Note: the PDK is modified. The flow below ran on ASAP7 with modified .lib files, in which the cells' delays, pin capacitances and power were randomly rescaled. The results are therefore not those of the original ASAP7. The other PDK files (.lef, .gds, wire RC) are unchanged.

File: config.mk
export PLATFORM = asap7
export DESIGN_NAME = shift_sequencer
export DESIGN_NICKNAME = d
export VERILOG_FILES = /design/src/rtl/shift_sequencer.sv
export SDC_FILE = /design/constraint.sdc
export NUM_CORES = 1
export LEC_CHECK = 0
export BUFFER_PORTS_ARGS = -buffer_cell BUFx2_ASAP7_75t_R
export CORE_MARGIN = 2
export CORE_UTILIZATION = 25
export CORNER = WC
export CTS_CLUSTER_DIAMETER = 30
export DETAILED_ROUTE_END_ITERATION = 8
export PLACE_DENSITY = 0.55
export REMOVE_ABC_BUFFERS = 1
export SLEW_MARGIN = 40
export SYNTH_ARGS = -nofsm -noshare
export SYNTH_HDL_FRONTEND = slang
export SYNTH_SLANG_ARGS = --single-unit
export WC_NLDM_LIB_FILES = /design/modified/asap7sc7p5t_AO_RVT_SS_nldm_211120.lib /design/modified/asap7sc7p5t_INVBUF_RVT_SS_nldm_220122.lib /design/modified/asap7sc7p5t_OA_RVT_SS_nldm_211120.lib /design/modified/asap7sc7p5t_SIMPLE_RVT_SS_nldm_211120.lib /design/modified/asap7sc7p5t_SEQ_RVT_SS_nldm_220123.lib
File: constraint.sdc
# times in ps, capacitances in fF
create_clock -name i_clk -period 520 [get_ports i_clk]
set_input_delay 26 -clock i_clk [delete_from_list [all_inputs] [get_ports i_clk]]
set_output_delay 26 -clock i_clk [all_outputs]
set_load 5 [all_outputs]
File: src/rtl/shift_sequencer.sv
// Multi-cycle shifter: breaks an 8-bit shift count into steps of at most MAX_STEP.
// Optional macro FAST_PATH_EN normalises the remaining count at accept time.
module shift_sequencer #(
    parameter int MAX_STEP = 7
) (
    input  logic       i_clk,
    input  logic       i_reset,
    input  logic       i_start,
    input  logic [1:0] i_opcode,
    input  logic [7:0] i_data1,
    input  logic [7:0] i_amount,
    output logic       o_busy,
    output logic       o_done,
    output logic [7:0] o_result,
    output logic       o_zero
);

    typedef enum logic [1:0] {
        S_IDLE  = 2'd0,
        S_SHIFT = 2'd1,
        S_DONE  = 2'd2
    } state_t;

    localparam logic [1:0] OP_SLL = 2'b00;
    localparam logic [1:0] OP_SRL = 2'b01;
    localparam logic [1:0] OP_SRA = 2'b10;

    state_t      r_state;
    state_t      w_next;
    logic [7:0]  r_work;
    logic [1:0]  r_op;
    logic [7:0]  r_rem;
    logic [7:0]  r_result;
    logic        r_zero;

    logic        w_accept;
    logic [2:0]  w_step;
    logic [7:0]  w_rem_next;
    logic [7:0]  w_rem_init;
    logic [7:0]  w_work_next;
    logic [15:0] w_rot;

    assign w_accept = i_start && ((r_state == S_IDLE) || (r_state == S_DONE));

    always_comb begin
        w_step = r_rem[2:0];
        if (r_rem > 8'(MAX_STEP)) begin
            w_step = 3'(MAX_STEP);
        end
    end

    assign w_rem_next = r_rem - {5'd0, w_step};
    assign w_rot      = {r_work, r_work} >> w_step;

    always_comb begin
        w_work_next = w_rot[7:0];
        case (r_op)
            OP_SLL:  w_work_next = r_work << w_step;
            OP_SRL:  w_work_next = r_work >> w_step;
            OP_SRA:  w_work_next = $signed(r_work) >>> w_step;
            default: w_work_next = w_rot[7:0];
        endcase
    end

`ifdef FAST_PATH_EN
    // Rotation repeats every 8; linear shifts saturate after 8, so 8 suffices.
    always_comb begin
        w_rem_init = i_amount;
        if (i_opcode == 2'b11) begin
            w_rem_init = {5'd0, i_amount[2:0]};
        end else if (i_amount > 8'd8) begin
            w_rem_init = 8'd8;
        end
    end
`else
    assign w_rem_init = i_amount;
`endif

    always_comb begin
        w_next = r_state;
        case (r_state)
            S_IDLE:  if (w_accept) w_next = S_SHIFT;
            S_SHIFT: if (w_rem_next == 8'd0) w_next = S_DONE;
            S_DONE:  w_next = w_accept ? S_SHIFT : S_IDLE;
            default: w_next = S_IDLE;
        endcase
    end

    always_ff @(posedge i_clk) begin
        if (!i_reset) begin
            r_state  <= S_IDLE;
            r_work   <= 8'h00;
            r_op     <= 2'b00;
            r_rem    <= 8'h00;
            r_result <= 8'h00;
            r_zero   <= 1'b1;
        end else begin
            r_state <= w_next;
            if (w_accept) begin
                r_work <= i_data1;
                r_op   <= i_opcode;
                r_rem  <= w_rem_init;
            end else if (r_state == S_SHIFT) begin
                r_work <= w_work_next;
                r_rem  <= w_rem_next;
                if (w_rem_next == 8'd0) begin
                    r_result <= w_work_next;
                    r_zero   <= (w_work_next == 8'h00);
                end
            end
        end
    end

    assign o_busy   = (r_state == S_SHIFT);
    assign o_done   = (r_state == S_DONE);
    assign o_result = r_result;
    assign o_zero   = r_zero;

endmodule

File: asap7_excerpts/config.mk
# Excerpt of asap7/config.mk
# The design's config.mk overrides what is set with ?=.
export DONT_USE_CELLS          = *x1p*_ASAP7* *xp*_ASAP7*
export DONT_USE_CELLS          += SDF* ICG*
export PLACE_DENSITY ?= 0.60
export MIN_ROUTING_LAYER       ?= M2
export MIN_CLK_ROUTING_LAYER   ?= M4
export MAX_ROUTING_LAYER       ?= M7
File: asap7_excerpts/tech.lef
# Excerpt of asap7/lef/asap7_tech_1x_201209.lef
LAYER M2
  TYPE ROUTING ;
  DIRECTION HORIZONTAL ;
  WIDTH 0.018 ;
  PITCH 0.045 0.036 ;
END M2
LAYER M3
  TYPE ROUTING ;
  DIRECTION VERTICAL ;
  PITCH 0.036 ;
  WIDTH 0.018 ;
END M3
LAYER M4
  TYPE ROUTING ;
  DIRECTION HORIZONTAL ;
  PITCH 0.048 ;
  WIDTH 0.024 ;
END M4
LAYER M5
  TYPE ROUTING ;
  DIRECTION VERTICAL ;
  PITCH 0.048 ;
  WIDTH 0.024 ;
END M5
LAYER M6
  TYPE ROUTING ;
  DIRECTION HORIZONTAL ;
  PITCH 0.064 ;
  WIDTH 0.032 ;
END M6
LAYER M7
  TYPE ROUTING ;
  DIRECTION VERTICAL ;
  PITCH 0.064 ;
  WIDTH 0.032 ;
  TYPE ROUTING ;
  DIRECTION VERTICAL ;
END M7
# Excerpt of asap7/lef/asap7sc7p5t_28_R_1x_220121a.lef
SITE asap7sc7p5t
  CLASS CORE ;
  SIZE 0.054 BY 0.270 ;
END asap7sc7p5t
File: asap7_excerpts/setRC.tcl
# Excerpt of asap7/setRC.tcl
# kohm/um and fF/um, for estimates until the routed wires are extracted.
set_layer_rc -layer M2 -resistance 4.62311E-02 -capacitance 1.84542E-01
set_layer_rc -layer M3 -resistance 3.63251E-02 -capacitance 1.53955E-01
set_layer_rc -layer M4 -resistance 2.03083E-02 -capacitance 1.89434E-01
set_layer_rc -layer M5 -resistance 1.93005E-02 -capacitance 1.71593E-01
set_layer_rc -layer M6 -resistance 1.18619E-02 -capacitance 1.76146E-01
set_layer_rc -layer M7 -resistance 1.25311E-02 -capacitance 1.47030E-01
set_wire_rc -signal -resistance 3.23151E-02 -capacitance 1.73323E-01
set_wire_rc -clock -resistance 5.13971E-02 -capacitance 1.44549E-01
File: asap7_excerpts/modified/cells.lib
/* modified .lib (not the original values) */
/* An excerpt, not the whole library; the values are the modified ones that the flow read. Cells:
   for some kinds of gate, the type with the most total area after synthesis of run 1. Some cells of
   the worst setup path after synthesis of run 1 are included. Delay tables are given for some arcs
   of that path, cut to the rows and columns near its slews and loads. Of an arc's conditions, only
   those that set its delay on the path are kept. The other tables are samples, cut to their first
   index points. Units and nominal conditions, the same in each file, are given once. Other cells,
   attributes and tables are omitted. */
/* /design/modified/asap7sc7p5t_AO_RVT_SS_nldm_211120.lib (modified) */
library (asap7sc7p5t_AO_RVT_SS_nldm_211120) {
  delay_model : table_lookup;
  capacitive_load_unit (1,ff);
  leakage_power_unit : "1pW";
  time_unit : "1ps";
  voltage_unit : "1V";
  nom_voltage : 0.63;
  lu_table_template (delay_template_7x7_x1) {
    variable_1 : input_net_transition;
    variable_2 : total_output_net_capacitance;
  }
  power_lut_template (power_template_7x7_x1) {
    variable_1 : input_transition_time;
    variable_2 : total_output_net_capacitance;
  }
  cell (AO21x1_ASAP7_75t_R) {
    area : 0.08748;
    leakage_power () {
      value : 765.874;
    }
    pin (Y) {
      direction : output;
      function : "(A1 * A2) + (B)";
      timing () {
        related_pin : "A2";
        timing_sense : positive_unate;
        timing_type : combinational;
        cell_fall (delay_template_7x7_x1) {
          index_1 ("5, 10, 20, 40");
          index_2 ("0.72, 1.44");
          values ( \
            "24.0909, 27.931", \
            "25.0433, 28.8952", \
            "27.4692, 31.3121", \
            "32.2998, 36.0919" \
          );
        }
      }
      internal_power () {
        related_pin : "B";
        when : "(!A1 * !A2)";
        rise_power (power_template_7x7_x1) {
          index_1 ("5, 10");
          index_2 ("0.72, 1.44");
          values ( \
            "0.0842187, 0.0869815", \
            "0.0817792, 0.0846489" \
          );
        }
      }
    }
    pin (A1) {
      direction : input;
      capacitance : 0.43733;
    }
    pin (A2) {
      direction : input;
      capacitance : 0.449014;
    }
    pin (B) {
      direction : input;
      capacitance : 0.44977;
    }
  }
}
/* /design/modified/asap7sc7p5t_INVBUF_RVT_SS_nldm_220122.lib (modified) */
library (asap7sc7p5t_INVBUF_RVT_SS_nldm_211120) {
  lu_table_template (delay_template_7x7_x1) {
    variable_1 : input_net_transition;
    variable_2 : total_output_net_capacitance;
  }
  cell (BUFx2_ASAP7_75t_R) {
    area : 0.0729;
    leakage_power () {
      value : 829.796;
    }
    pin (Y) {
      direction : output;
      function : "A";
    }
    pin (A) {
      direction : input;
      capacitance : 0.491305;
    }
  }
  cell (BUFx3_ASAP7_75t_R) {
    area : 0.08748;
    pin (Y) {
      direction : output;
      function : "A";
      timing () {
        related_pin : "A";
        timing_sense : positive_unate;
        timing_type : combinational;
        cell_rise (delay_template_7x7_x1) {
          index_1 ("10, 20");
          index_2 ("1.44, 2.88");
          values ( \
            "21.514, 24.9722", \
            "24.9717, 28.4069" \
          );
        }
      }
    }
    pin (A) {
      direction : input;
      capacitance : 0.570076;
    }
  }
  cell (INVx1_ASAP7_75t_R) {
    area : 0.04374;
    leakage_power () {
      value : 438.438;
    }
    pin (Y) {
      direction : output;
      function : "!A";
      timing () {
        related_pin : "A";
        timing_sense : negative_unate;
        timing_type : combinational;
        cell_rise (delay_template_7x7_x1) {
          index_1 ("5, 10, 20");
          index_2 ("0.72, 1.44, 2.88");
          values ( \
            "5.36546, 7.89658, 12.8945", \
            "6.32097, 8.86955, 13.8732", \
            "8.2134, 10.8156, 15.8304" \
          );
        }
      }
    }
    pin (A) {
      direction : input;
      capacitance : 0.509314;
    }
  }
}
/* /design/modified/asap7sc7p5t_OA_RVT_SS_nldm_211120.lib (modified) */
library (asap7sc7p5t_OA_RVT_SS_nldm_211120) {
  lu_table_template (delay_template_7x7_x1) {
    variable_1 : input_net_transition;
    variable_2 : total_output_net_capacitance;
  }
  power_lut_template (power_template_7x7_x1) {
    variable_1 : input_transition_time;
    variable_2 : total_output_net_capacitance;
  }
  cell (OA211x2_ASAP7_75t_R) {
    area : 0.11664;
    pin (Y) {
      direction : output;
      function : "(A1 * B * C) + (A2 * B * C)";
      timing () {
        related_pin : "B";
        timing_sense : positive_unate;
        timing_type : combinational;
        when : "(A1 * A2 * C)";
        cell_fall (delay_template_7x7_x1) {
          index_1 ("5, 10");
          index_2 ("1.44, 2.88");
          values ( \
            "42.1403, 47.1067", \
            "43.4951, 48.4754" \
          );
        }
      }
    }
    pin (A1) {
      direction : input;
      capacitance : 0.352964;
    }
    pin (A2) {
      direction : input;
      capacitance : 0.375494;
    }
    pin (B) {
      direction : input;
      capacitance : 0.284655;
    }
    pin (C) {
      direction : input;
      capacitance : 0.292622;
    }
  }
  cell (OA21x2_ASAP7_75t_R) {
    area : 0.10206;
    leakage_power () {
      value : 1796.89;
    }
    pin (Y) {
      direction : output;
      function : "(A1 * B) + (A2 * B)";
      internal_power () {
        related_pin : "B";
        when : "(!A1 * A2)";
        rise_power (power_template_7x7_x1) {
          index_1 ("5, 10");
          index_2 ("1.44, 2.88, 5.76");
          values ( \
            "0.122512, 0.127894, 0.132908", \
            "0.120798, 0.12599, 0.131091" \
          );
        }
      }
    }
    pin (A1) {
      direction : input;
      capacitance : 0.400144;
    }
    pin (A2) {
      direction : input;
      capacitance : 0.423481;
    }
    pin (B) {
      direction : input;
      capacitance : 0.414654;
    }
  }
}
/* /design/modified/asap7sc7p5t_SIMPLE_RVT_SS_nldm_211120.lib (modified) */
library (asap7sc7p5t_SIMPLE_RVT_SS_nldm_211120) {
  lu_table_template (delay_template_7x7_x1) {
    variable_1 : input_net_transition;
    variable_2 : total_output_net_capacitance;
  }
  cell (AND3x1_ASAP7_75t_R) {
    area : 0.08748;
    leakage_power () {
      value : 1040.38;
    }
    pin (Y) {
      direction : output;
      function : "(A * B * C)";
    }
    pin (A) {
      direction : input;
      capacitance : 0.416988;
    }
    pin (B) {
      direction : input;
      capacitance : 0.388461;
    }
    pin (C) {
      direction : input;
      capacitance : 0.387861;
    }
  }
  cell (AND5x2_ASAP7_75t_R) {
    area : 0.2916;
    pin (Y) {
      direction : output;
      function : "(A * B * C * D * E)";
      timing () {
        related_pin : "D";
        timing_sense : positive_unate;
        timing_type : combinational;
        cell_fall (delay_template_7x7_x1) {
          index_1 ("20, 40");
          index_2 ("5.76, 11.52");
          values ( \
            "39.4553, 49.8375", \
            "44.3395, 54.7283" \
          );
        }
      }
    }
    pin (A) {
      direction : input;
      capacitance : 0.707419;
    }
    pin (B) {
      direction : input;
      capacitance : 0.672678;
    }
    pin (C) {
      direction : input;
      capacitance : 0.693359;
    }
    pin (D) {
      direction : input;
      capacitance : 0.670309;
    }
    pin (E) {
      direction : input;
      capacitance : 0.659733;
    }
  }
  cell (NAND2x1_ASAP7_75t_R) {
    area : 0.08748;
    leakage_power () {
      value : 448.756;
    }
    pin (Y) {
      direction : output;
      function : "(!A) + (!B)";
      timing () {
        related_pin : "B";
        timing_sense : negative_unate;
        timing_type : combinational;
        cell_rise (delay_template_7x7_x1) {
          index_1 ("20, 40");
          index_2 ("0.72, 1.44, 2.88");
          values ( \
            "10.0024, 12.7222, 18.1641", \
            "13.1701, 16.751, 22.3568" \
          );
        }
      }
    }
    pin (A) {
      direction : input;
      capacitance : 1.03589;
    }
    pin (B) {
      direction : input;
      capacitance : 1.03538;
    }
  }
  cell (NOR2x1_ASAP7_75t_R) {
    area : 0.08748;
    leakage_power () {
      value : 541.012;
    }
    pin (Y) {
      direction : output;
      function : "(!A * !B)";
      timing () {
        related_pin : "A";
        timing_sense : negative_unate;
        timing_type : combinational;
        cell_rise (delay_template_7x7_x1) {
          index_1 ("5, 10, 20");
          index_2 ("0.72, 1.44");
          values ( \
            "11.7135, 15.6196", \
            "13.0845, 17.0196", \
            "15.4578, 19.4223" \
          );
        }
      }
    }
    pin (A) {
      direction : input;
      capacitance : 0.723958;
    }
    pin (B) {
      direction : input;
      capacitance : 0.735854;
    }
  }
  cell (OR3x1_ASAP7_75t_R) {
    area : 0.08748;
    leakage_power () {
      value : 540.783;
    }
    pin (Y) {
      direction : output;
      function : "(A) + (B) + (C)";
      timing () {
        related_pin : "A";
        timing_sense : positive_unate;
        timing_type : combinational;
        cell_rise (delay_template_7x7_x1) {
          index_1 ("5, 10, 20");
          index_2 ("0.72, 1.44");
          values ( \
            "11.9355, 14.9592", \
            "13.0175, 16.0561", \
            "15.1754, 18.1978" \
          );
        }
      }
    }
    pin (A) {
      direction : input;
      capacitance : 0.477786;
    }
    pin (B) {
      direction : input;
      capacitance : 0.444486;
    }
    pin (C) {
      direction : input;
      capacitance : 0.444939;
    }
  }
  cell (XNOR2x2_ASAP7_75t_R) {
    area : 0.16038;
    leakage_power () {
      value : 1869.58;
    }
    pin (Y) {
      direction : output;
      function : "(A * B) + (!A * !B)";
      timing () {
        related_pin : "A";
        timing_sense : positive_unate;
        timing_type : combinational;
        when : "B";
        cell_rise (delay_template_7x7_x1) {
          index_1 ("5, 10, 20");
          index_2 ("1.44, 2.88, 5.76");
          values ( \
            "16.4352, 19.4683, 24.709", \
            "17.1173, 20.1515, 25.3927", \
            "18.4616, 21.4902, 26.7331" \
          );
        }
      }
    }
    pin (A) {
      direction : input;
      capacitance : 0.811972;
    }
    pin (B) {
      direction : input;
      capacitance : 0.772912;
    }
  }
}
/* /design/modified/asap7sc7p5t_SEQ_RVT_SS_nldm_220123.lib (modified) */
library (asap7sc7p5t_SEQ_RVT_SS_nldm_220123) {
  lu_table_template (delay_template_7x7) {
    variable_1 : input_net_transition;
    variable_2 : total_output_net_capacitance;
  }
  power_lut_template (passive_power_template_7x1) {
    variable_1 : input_transition_time;
  }
  cell (DFFHQNx1_ASAP7_75t_R) {
    area : 0.2916;
    leakage_power () {
      value : 1668.57;
    }
    pin (QN) {
      direction : output;
      function : "IQN";
      timing () {
        related_pin : "CLK";
        timing_sense : non_unate;
        timing_type : rising_edge;
        cell_fall (delay_template_7x7) {
          index_1 ("5, 10");
          index_2 ("0.72, 1.44, 2.88");
          values ( \
            "54.4652, 61.0287, 71.3602", \
            "55.8974, 62.4575, 72.7994" \
          );
        }
      }
    }
    pin (CLK) {
      direction : input;
      capacitance : 0.37071;
      internal_power () {
        when : "(!D * !QN)";
        fall_power (passive_power_template_7x1) {
          index_1 ("5, 10");
          values ( \
            "0.401659, 0.399787" \
          );
        }
      }
    }
    pin (D) {
      direction : input;
      capacitance : 0.435523;
    }
    ff (IQN,IQNN) {
      clocked_on : "CLK";
      next_state : "!D";
    }
  }
}
Results with the modified .lib:
==> Use of the excerpt's cells after synthesis of run 1 <==
{ "synth_cells_by_type": {"columns": ["cell", "count", "total_area_um2"], "rows": [
  ["DFFHQNx1", 29, 8.456],
  ["OA21x2", 29, 2.960],
  ["AO21x1", 29, 2.537],
  ["BUFx2", 32, 2.333],
  ["OA211x2", 18, 2.100],
  ["AND3x1", 20, 1.750],
  ["NAND2x1", 17, 1.487],
  ["OR3x1", 14, 1.225],
  ["INVx1", 26, 1.137],
  ["NOR2x1", 12, 1.050],
  ["BUFx3", 11, 0.962],
  ["AND5x2", 1, 0.292],
  ["XNOR2x2", 1, 0.160],
  ["types not in the excerpt (19)", 73, 8.748],
  ["total", 312, 35.196]
]} }

==> Slew, load and delay along the worst setup path after synthesis of run 1 <==
Ideal clock, no wire load.
{ "synth_launch": {"kind": "flip-flop to flip-flop", "launch_clock_arrival_ps": 0.0} }
{ "synth_path_arcs": {"columns": ["cell", "pins", "edge_in_out", "in_slew_ps", "load_cap_fF", "arc_delay_ps"], "rows": [
  ["DFFHQNx1", "CLK->QN", "rise->fall", 0.0, 2.38, 66.4],
  ["AND5x2", "D->Y", "fall->fall", 39.4, 2.68, 38.6],
  ["BUFx12f", "A->Y", "fall->fall", 15.9, 8.02, 26.6],
  ["AND2x2", "B->Y", "fall->fall", 13.6, 1.46, 21.7],
  ["BUFx6f", "A->Y", "fall->fall", 10.9, 5.01, 25.9],
  ["OA21x2", "B->Y", "fall->fall", 14.5, 0.76, 21.0],
  ["AO221x1", "C->Y", "fall->fall", 11.6, 0.45, 37.0],
  ["AO21x1", "A2->Y", "fall->fall", 13.9, 0.28, 23.6],
  ["OA211x2", "B->Y", "fall->fall", 9.4, 2.15, 45.8],
  ["NAND2x1", "B->Y", "fall->rise", 22.5, 0.28, 8.7],
  ["OA211x2", "B->Y", "rise->rise", 11.3, 0.57, 29.3],
  ["BUFx3", "A->Y", "rise->rise", 13.4, 0.44, 20.3]
]} }
{ "synth_path_end": {"t_arrival_ps": 364.9, "t_required_ps": 498.7, "slack_ps": 133.7} }

Results with the modified .lib:
==> reports/results.tsv, run 1 <==
stage	metric	value	unit
status	status	finished, final reports clean	
final_layout	syn_to_final_growth	6.38	%
global_route	grt_use_total	0.0418	
drt	ant_nets	0	
drt	drt_iter0_drc	78	
global_route	grt_max_degree	39	
synthesis	ys_types	32	
timing	hold_ws	3.16	ps
clocking	cts_resized	0	
setup_path	crit_type	register to register	
timing	post-route-period-util	0.825	
final_layout	fin_cells	399	
clocking	cts_made_buffers	5	
timing	rsz0062_at_grt	false	
timing	setup_viol	0	
clocking	cts-root-buf	BUFx4	
drt	drt-wirelength-per-cell	2.22	µm
synthesis	synth_top_area_frac	0.240	
setup_path	worstPathMaxFanout	38	
floorplanning	die_area	252	µm²
global_route	grt-ovfl-total	0	
floorplanning	initial_core_util	0.258	
drt	dr_wl_m4	91	µm
run	drv_cap	0	
drt	drc	0	
timing	setup_slack	91.0	ps
setup_path	crit_path_end_kind	register	
pwr	peakVddDrop	1.51	mV
placement	dp_cells	385	
synthesis	synthFlopType	DFFHQNx1	
drt	vias	3022	
clocking	insertion_delay	72	ps
synthesis	avgSynthCellArea	0.113	µm²
placement	dp.final_hpwl	648	µm
synthesis	async_flop_share	0	
pwr	powerDensity	4950	nW/µm²
floorplanning	dieHeight	15.9	µm
synthesis	synth_warnings	1	
synthesis	synthTopCellsByArea	DFFHQNx1, OA21x2, AO21x1	
timing	slew_headroom	0.472	
drt	wl_m3	440	µm
final_layout	drive_gt1_frac	0.374	
global_route	grt_first_pass_wirelength	1340	µm
floorplanning	fp.dieW	15.9	µm
placement	io_buffer_count	31	
drt	wl_m2	313	µm
setup_path	worstPathArrival	487	ps
timing	period_needed	429	ps
synthesis	ys_seq_area_frac	0.240	
final_layout	diodes	0	
floorplanning	std_cell_rows	43	
clocking	clock-sinks	29	
drt	drt-total-wl	886	µm
drt	dr.pass1.iters	4	
timing	drv_slew	0	
floorplanning	ios	32	
timing	max_slew.worst_pin.slew	169	ps
timing	clock_skew	5.45	ps
synthesis	syn_area	35.2	µm²
floorplanning	core_area	137	µm²
drt	via_per_inst	7.57	
final_layout	final_area	37.4	µm²
clocking	cts-htree-levels	2	
setup_path	startpoint_type	register	
timing	hold_viol_final	0	
hold_path	hold_class	input pin to register	
global_route	grt_pass1_vias	2579	
pwr	leakagePower	236	nW
synthesis	netlist_instances	312	
timing	setup_tns	0	ps
setup_path	critPathRequiredTime	578	ps
placement	placed_area	36.2	µm²
final_layout	nets	333	
clocking	post-cts-setup-buffer-count	0	
clocking	clkTransAtPathRegs	28	ps
synthesis	ys_ff_latch	29	
placement	globalplace.congestion	0.590	
synthesis	yosys.area.top_type	DFFHQNx1	
placement	pre_cts_ws	95.8	ps
clocking	tritoncts	done	
timing	fmax	2330	MHz
clocking	clk_path_buf_depth	2	
## cells in the final DEF (no fill, tap or decap), types with 2 or more instances in the layout
| cell | n |
|---|---|
| AND3x1 | 20 |
| BUFx3 | 2 |
| BUFx4 | 5 |
| BUFx2 | 38 |
| OR4x1 | 5 |
| OR5x1 | 3 |
| AND4x1 | 4 |
| AOI21x1 | 7 |
| AO21x1 | 29 |
| OA21x2 | 29 |
| DFFHQNx1 | 29 |
| NOR2x1 | 12 |
| OR3x1 | 14 |
| AND2x2 | 12 |
| INVx1 | 26 |
| NAND3x1 | 2 |
| NAND2x1 | 17 |
| AO22x1 | 2 |
| OAI21x1 | 6 |
| OR2x2 | 5 |
| OA211x2 | 18 |
| AO32x1 | 10 |
| AO221x1 | 8 |
## per-layer routing
metal,GRT usage,share of wire,up-vias
M5,0.0129,0.046,0
M1,-,-,1105
M3,0.0887,0.50,265
M4,0.0142,0.10,44
M6,0,0,0
M2,0.0863,0.35,1608
M7,0,0,-
## final cells by class
cell class                      count  area (µm²)
Multi-Input combinational cell    211        21.6
Fill cell                         648        99.2
Clock buffer                        7       0.758
Tap cell                           86        2.51
Clock inverter                      1      0.0729
Sequential cell                    29        8.46
Timing Repair Buffer               39        2.87
Inverter                           26        1.14
## state kept, by name, indices dropped and copies added, names as in the netlist
register and count:
o_result 8, r_state 2, r_rem 8, r_op 2
o_zero 1, r_work 8
## cell usage after synthesis, drive strengths merged, types with 6 or more instances
library cell,n
AND2,12
AND3,21
AO21,30
AO221,8
AO32,10
AOI21,7
BUF,46
DFFHQN,29
INV,26
NAND2,18
NOR2,12
OA21,29
OA211,18
OAI21,6
OR3,14
## final timing paths
kind | startpoint | end | slack [ps] | cells past startpoint
setup reg to reg | r_rem[3] | o_zero | 91 | 8
hold / removal | i_amount[5] | r_rem[5] | 3 | 3
setup / recovery | r_rem[3] | o_zero | 91 | 8
hold reg to reg | o_zero | o_zero | 82 | 2
## stage by stage
| stage | power (mW) | util |
|---|---|---|
| floorplan | 0.132 | - |
| global placement | 0.150 | 0.265 |
| detailed placement | 0.149 | 0.265 |
| CTS | 0.185 | 0.274 |
| global route | 0.192 | 0.274 |
| finish | 0.185 | 0.274 |
## critical path, cell delays in order (launching register included)
cell	delay, ps
DFFHQNx1	75
AND5x2	101
AND2x2	55
OR5x1	24
OA21x2	25
AO221x1	41
AND2x2	25
AND5x1	40
AO21x2	25
## logic make-up (layout without fill, tap and decap cells)
group           after synthesis  in the layout  synth area share
compound gates              112            112             0.345
xor+xnor                      1              1           0.00456
simple gates                 98             98             0.266
flops                        29             29             0.240
buf+inv                      72             73             0.145
## where the power goes
group	switching, mW	internal [mW]
sequential	0.00667	0.0534
combinational	0.0481	0.0410
clock	0.0175	0.0183
## repair_timing
action                                  CTS  global route
endpoints found under the setup margin    0             0
hold buffers                              6             0
hold endpoints to repair                  6             0
No activity file was read; power rests on OpenSTA's default activity.
==> run 2, diff against run 1 <==
- PLACE_DENSITY: 0.55 -> 0.56
- clock period: 520 -> 360 ps (I/O delays scaled with it)
Results with the modified .lib:
==> run 2 against run 1 <==
Compared with the run above: the run now ends with negative setup slack unresolved; critical path depth did not move; register-to-register slack got worse by 110 ps; final cell count rose by 8.3%; critical endpoint unchanged; routed wire length rose by 4.2%; sequential share of layout area fell by 1.9 points; first-iteration DRC count rose by 50%; power rose by 54%.
==> reports/results.tsv, run 2 (synthesized netlist as in run 1, its figures left out) <==
stage	metric	value	unit
clocking	cts-root-buf	BUFx4	
run	drv_cap	0	
final_layout	final_util	0.298	
clocking	clkTransAtPathRegs	24	ps
placement	io_buffer_count	31	
pwr	pwr-share-clk	0.168	
global_route	grt_max_degree	30	
drt	dr_wl_m4	98	µm
setup_path	rr_endpoint	o_zero	
drt	via_per_inst	7.19	
final_layout	final_cell_mix	BUFx2, OA21x2, AO21x1, DFFHQNx1, BUFx3	
global_route	grt_use_total	0.0440	
drt	drt-total-wl	923	µm
status	failed_checks	negative setup slack	
timing	period_needed	380	ps
clocking	cts-htree-levels	2	
clocking	cts_made_buffers	5	
drt	drt-wirelength-per-cell	2.14	µm
drt	dr.pass1.iters	4	
drt	wl_m2	360	µm
final_layout	nets	367	
setup_path	r2r_cells	8	
global_route	grt-ovfl-total	0	
floorplanning	core_area	137	µm²
pwr	p_sw	0.107	mW
floorplanning	ios	32	
placement	dp.final_hpwl	673	µm
final_layout	drive_gt1_frac	0.431	
global_route	grt_first_pass_wirelength	1440	µm
setup_path	crit_type	register to register	
placement	placed_area	39.1	µm²
setup_path	critPathRequiredTime	415	ps
final_layout	diodes	0	
hold_path	holdPathStages	4	
floorplanning	dieHeight	15.9	µm
timing	setup_viol	13	
status	status	finished, violations left	
pwr	seqPwrFrac	0.298	
floorplanning	die_area	252	µm²
drt	vias	3108	
drt	drt_iter0_drc	117	
timing	rsz0062_at_grt	true	
timing	fmax	2630	MHz
pwr	p_sw_frac	0.376	
setup_path	worstPathMaxFanout	7	
timing	max_slew.worst_pin.slew	129	ps
drt	wl_m3	429	µm
final_layout	final_area	40.8	µm²
timing	clock_skew	3.10	ps
clocking	tritoncts	done	
placement	globalplace.congestion	0.583	
final_layout	layout_commonest_cell	BUFx2	
hold_path	holdPathEnd	r_rem[0]	
global_route	grt_pass1_vias	2838	
setup_path	startpoint_type	register	
clocking	clk_path_buf_depth	2	
hold_path	holdCritStartpoint	i_amount[0]	
final_layout	syn_to_final_growth	15.9	%
pwr	powerDensity	6980	nW/µm²
setup_path	worstPathArrival	435	ps
drt	ant_nets	0	
timing	slew_headroom	0.598	
pwr	p_comb_frac	0.535	
clocking	post-cts-setup-buffer-count	0	
timing	setup_tns	-203	ps
clocking	insertion_delay	68	ps
pwr	peakVddDrop	1.85	mV
timing	post-route-period-util	1.05	
pwr	leakagePower	266	nW
floorplanning	std_cell_rows	43	
floorplanning	fp.dieW	15.9	µm
hold_path	hold_class	input pin to register	
timing	hold_viol_final	0	
clocking	clock-sinks	29	
floorplanning	initial_core_util	0.258	
setup_path	reg2reg_setup_slack	-20	ps
placement	pre_cts_ws	-45.1	ps
drt	drc	0	
timing	setup_slack	-19.8	ps
timing	drv_slew	0	
setup_path	worstReg2RegStart	r_rem[4]	
pwr	intPower	0.177	mW
setup_path	crit_path_end_kind	register	
pwr	power	0.285	mW
[run 2: cell types whose count changed in the layout (fill, tap and decap cells not counted), sizes merged]
| cell | change |
|---|---|
| BUF | +32 |
| INV | -1 |
| AND5 | +2 |
[run 2: what timing repair did]
item,4_1_cts,5_1_grt
hold endpoints to repair,7,0
setup endpoints to repair,17,17
hold buffers,7,0
cloned,2,0
resized for setup,3,0
pin swaps,5,0
[run 2: stage by stage]
stage	hold WS (ps)	std cells
2_1_floorplan	19.1	266
3_3_place_gp	54.8	416
3_5_place_dp	54.3	416
4_1_cts	5.67	432
5_1_grt	5.47	432
6_report	4.82	432
[run 2: power by group through the flow]
stage               Combinational [mW]  Clock [mW]  Sequential [mW]
finish                           0.152      0.0477           0.0847
global route                     0.160      0.0510           0.0852
CTS                              0.151      0.0490           0.0846
detailed placement               0.147           0           0.0860
global placement                 0.148           0           0.0859
floorplan                        0.102           0           0.0883
[run 2: worst max-delay path by stage]
stage / end / slack (ps) / cells after the start / from
3_5_place_dp: o_zero / -45 / 9 / r_rem[3]
6_report: o_zero / -20 / 8 / r_rem[4]
4_1_cts: o_result[2] / -15 / 9 / r_rem[5]
3_3_place_gp: o_zero / -40 / 9 / r_rem[4]
5_1_grt: o_zero / -30 / 7 / r_rem[3]
2_1_floorplan: o_zero / -39 / 8 / r_rem[3]
[run 2: worst max-delay path, cell delays in order (launching register included)]
cell and delay, ps:
DFFHQNx1 78, AND5x2 62, AND3x1 36, AO21x1 31, OA21x2 31, OA21x2 24, AO21x1 36, AND5x1 44
AO21x2 24
[run 2: final cells by class]
| type | count | area (µm²) |
|---|---|---|
| fill | 668 | 95.9 |
| multi-input combinational | 213 | 22.0 |
| sequential | 29 | 8.46 |
| timing repair buffer | 71 | 5.89 |
| tap | 86 | 2.51 |
| inverter | 26 | 1.14 |
| clock buffer | 7 | 0.758 |
[run 2: per-layer routing]
layer | GRT usage | share of wire
M5 | 0.00980 | 0.037
M7 | 0 | 0
M4 | 0.0142 | 0.11
M6 | 0 | 0
M2 | 0.102 | 0.39
M3 | 0.0875 | 0.46
==> run 3, diff against run 2 <==
- CORE_UTILIZATION: 25 -> 53
- PLACE_DENSITY: 0.56 -> 0.9
Results with the modified .lib:
==> run 3 against run 2 <==
Compared with the run above: the flow still finishes with violations (negative setup slack); critical path type unchanged; worst hold slack worse by 0.84 ps; sequential share of layout area up 0.69 points; sequential cell count unchanged; clock skew up 2.6 ps.
==> reports/results.tsv, run 3 (synthesized netlist as in run 1, its figures left out) <==
stage	metric	value	unit
clocking	clock-sinks	29	
drt	wl_m3	410	µm
setup_path	reg2reg_setup_slack	-28	ps
timing	max_slew.worst_pin.slew	118	ps
drt	maxUsedRoutingLayer	M7	
clocking	tritoncts	done	
setup_path	crit_type	register to register	
floorplanning	fp.dieW	12.1	µm
hold_path	hold_class	input pin to register	
timing	fmax	2580	MHz
setup_path	crit_path_end_kind	register	
global_route	grt_first_pass_wirelength	1330	µm
floorplanning	dieHeight	12.1	µm
floorplanning	std_cell_rows	29	
final_layout	diodes	0	
drt	drt-wirelength-per-cell	2.15	µm
pwr	leakagePower	263	nW
pwr	peakVddDrop	2.01	mV
pwr	power	0.276	mW
final_layout	syn_to_final_growth	12.2	%
status	failed_checks	negative setup slack	
run	drv_cap	0	
placement	dp_cells	383	
timing	post-route-period-util	1.08	
floorplanning	die_area	148	µm²
final_layout	layout_commonest_cell	BUFx2	
final_layout	fin_cells	400	
clocking	clkTransAtPathRegs	34	ps
floorplanning	core_area	63.0	µm²
final_layout	nets	363	
drt	ant_nets	0	
timing	setup_slack	-28.2	ps
final_layout	drive_gt1_frac	0.430	
global_route	grt-ovfl-total	0	
setup_path	worstPathMaxFanout	10	
setup_path	worstReg2RegStart	r_rem[3]	
timing	setup_viol	15	
hold_path	holdCritStartpoint	i_amount[0]	
timing	rsz0062_at_grt	true	
clocking	cts-htree-levels	2	
placement	dp.final_hpwl	624	µm
placement	pre_cts_ws	-23.1	ps
placement	io_buffer_count	31	
clocking	cts-root-buf	BUFx2	
hold_path	holdPathStages	4	
timing	hold_ws	3.98	ps
drt	via_per_inst	7.74	
floorplanning	initial_core_util	0.559	
drt	wl_m2	277	µm
hold_path	holdPathEnd	r_rem[0]	
global_route	grt_use_total	0.0676	
timing	clock_skew	5.69	ps
placement	globalplace.congestion	0.636	
drt	drt-total-wl	858	µm
setup_path	startpoint_type	register	
drt	dr_wl_m4	136	µm
setup_path	r2r_cells	9	
pwr	powerDensity	6990	nW/µm²
global_route	grt_pass1_vias	2741	
setup_path	critPathRequiredTime	413	ps
clocking	cts_made_buffers	5	
timing	slew_headroom	0.631	
drt	drc	0	
clocking	clk_path_buf_depth	2	
timing	drv_slew	0	
timing	period_needed	388	ps
global_route	grt_max_degree	30	
timing	hold_viol_final	0	
drt	drt_iter0_drc	66	
drt	dr.pass1.iters	4	
setup_path	worstPathArrival	441	ps
clocking	insertion_delay	68	ps
final_layout	final_cell_mix	BUFx2, OA21x2, AO21x1, DFFHQNx1, INVx1	
setup_path	rr_endpoint	o_zero	
floorplanning	ios	32	
status	status	finished, violations left	
drt	vias	3096	
[run 3: worst max-delay path: stages (launching register included)]
cell      delay [ps]
DFFHQNx1          76
AND5x2            54
BUFx6f            32
AND3x1            28
AO21x1            25
OA21x2            28
OA211x2           31
AO21x1            30
AND5x1            43
AO21x2            25
[run 3: layer usage]
metal	global-route usage	up-vias
M7	0.00194	-
M6	0.000412	2
M5	0.0156	2
M4	0.0334	48
M3	0.138	302
M2	0.139	1574
M1	-	1168
[run 3: report_power, final]
part	internal, mW	leakage [nW]	switching, mW
clock network	0.0179	3.94	0.0221
registers	0.0770	42.1	0.00655
logic	0.0747	217	0.0774
[run 3: cell type report]
| type | count | area, µm² |
|---|---|---|
| Inverter | 26 | 1.14 |
| Clock buffer | 7 | 0.612 |
| Multi-Input combinational cell | 212 | 21.8 |
| Sequential cell | 29 | 8.46 |
| Tap cell | 58 | 1.69 |
| Timing Repair Buffer | 68 | 5.74 |
| Fill cell | 320 | 23.5 |
[run 3: worst max path at each step]
| stage | cells after the start | slack, ps | endpoint | startpoint |
|---|---|---|---|---|
| final | 9 | -28 | o_zero | r_rem[3] |
| after global routing | 9 | -32 | o_zero | r_rem[3] |
| after CTS | 9 | -24 | o_zero | r_rem[5] |
| after detailed placement | 9 | -23 | o_zero | r_rem[3] |
| after global placement | 9 | -14 | o_zero | r_rem[3] |
| after floorplan | 8 | -39 | o_zero | r_rem[3] |
[run 3: through the flow]
step | utilization | TNS (ps) | instance area (µm²)
after detailed placement | 0.602 | -170 | 37.9
after global placement | 0.602 | -90.3 | 37.9
after CTS | 0.623 | -159 | 39.2
after global routing | 0.627 | -324 | 39.5
final | 0.627 | -209 | 39.5
after floorplan | - | -305 | 31.2
[run 3: repair_timing]
item	in CTS	in global routing
gates cloned	1	0
pin swaps	2	3
resized for setup	3	1
setup buffers	0	2
endpoints found under the hold margin	7	0
hold buffers	7	0
endpoints found under the setup margin	15	15
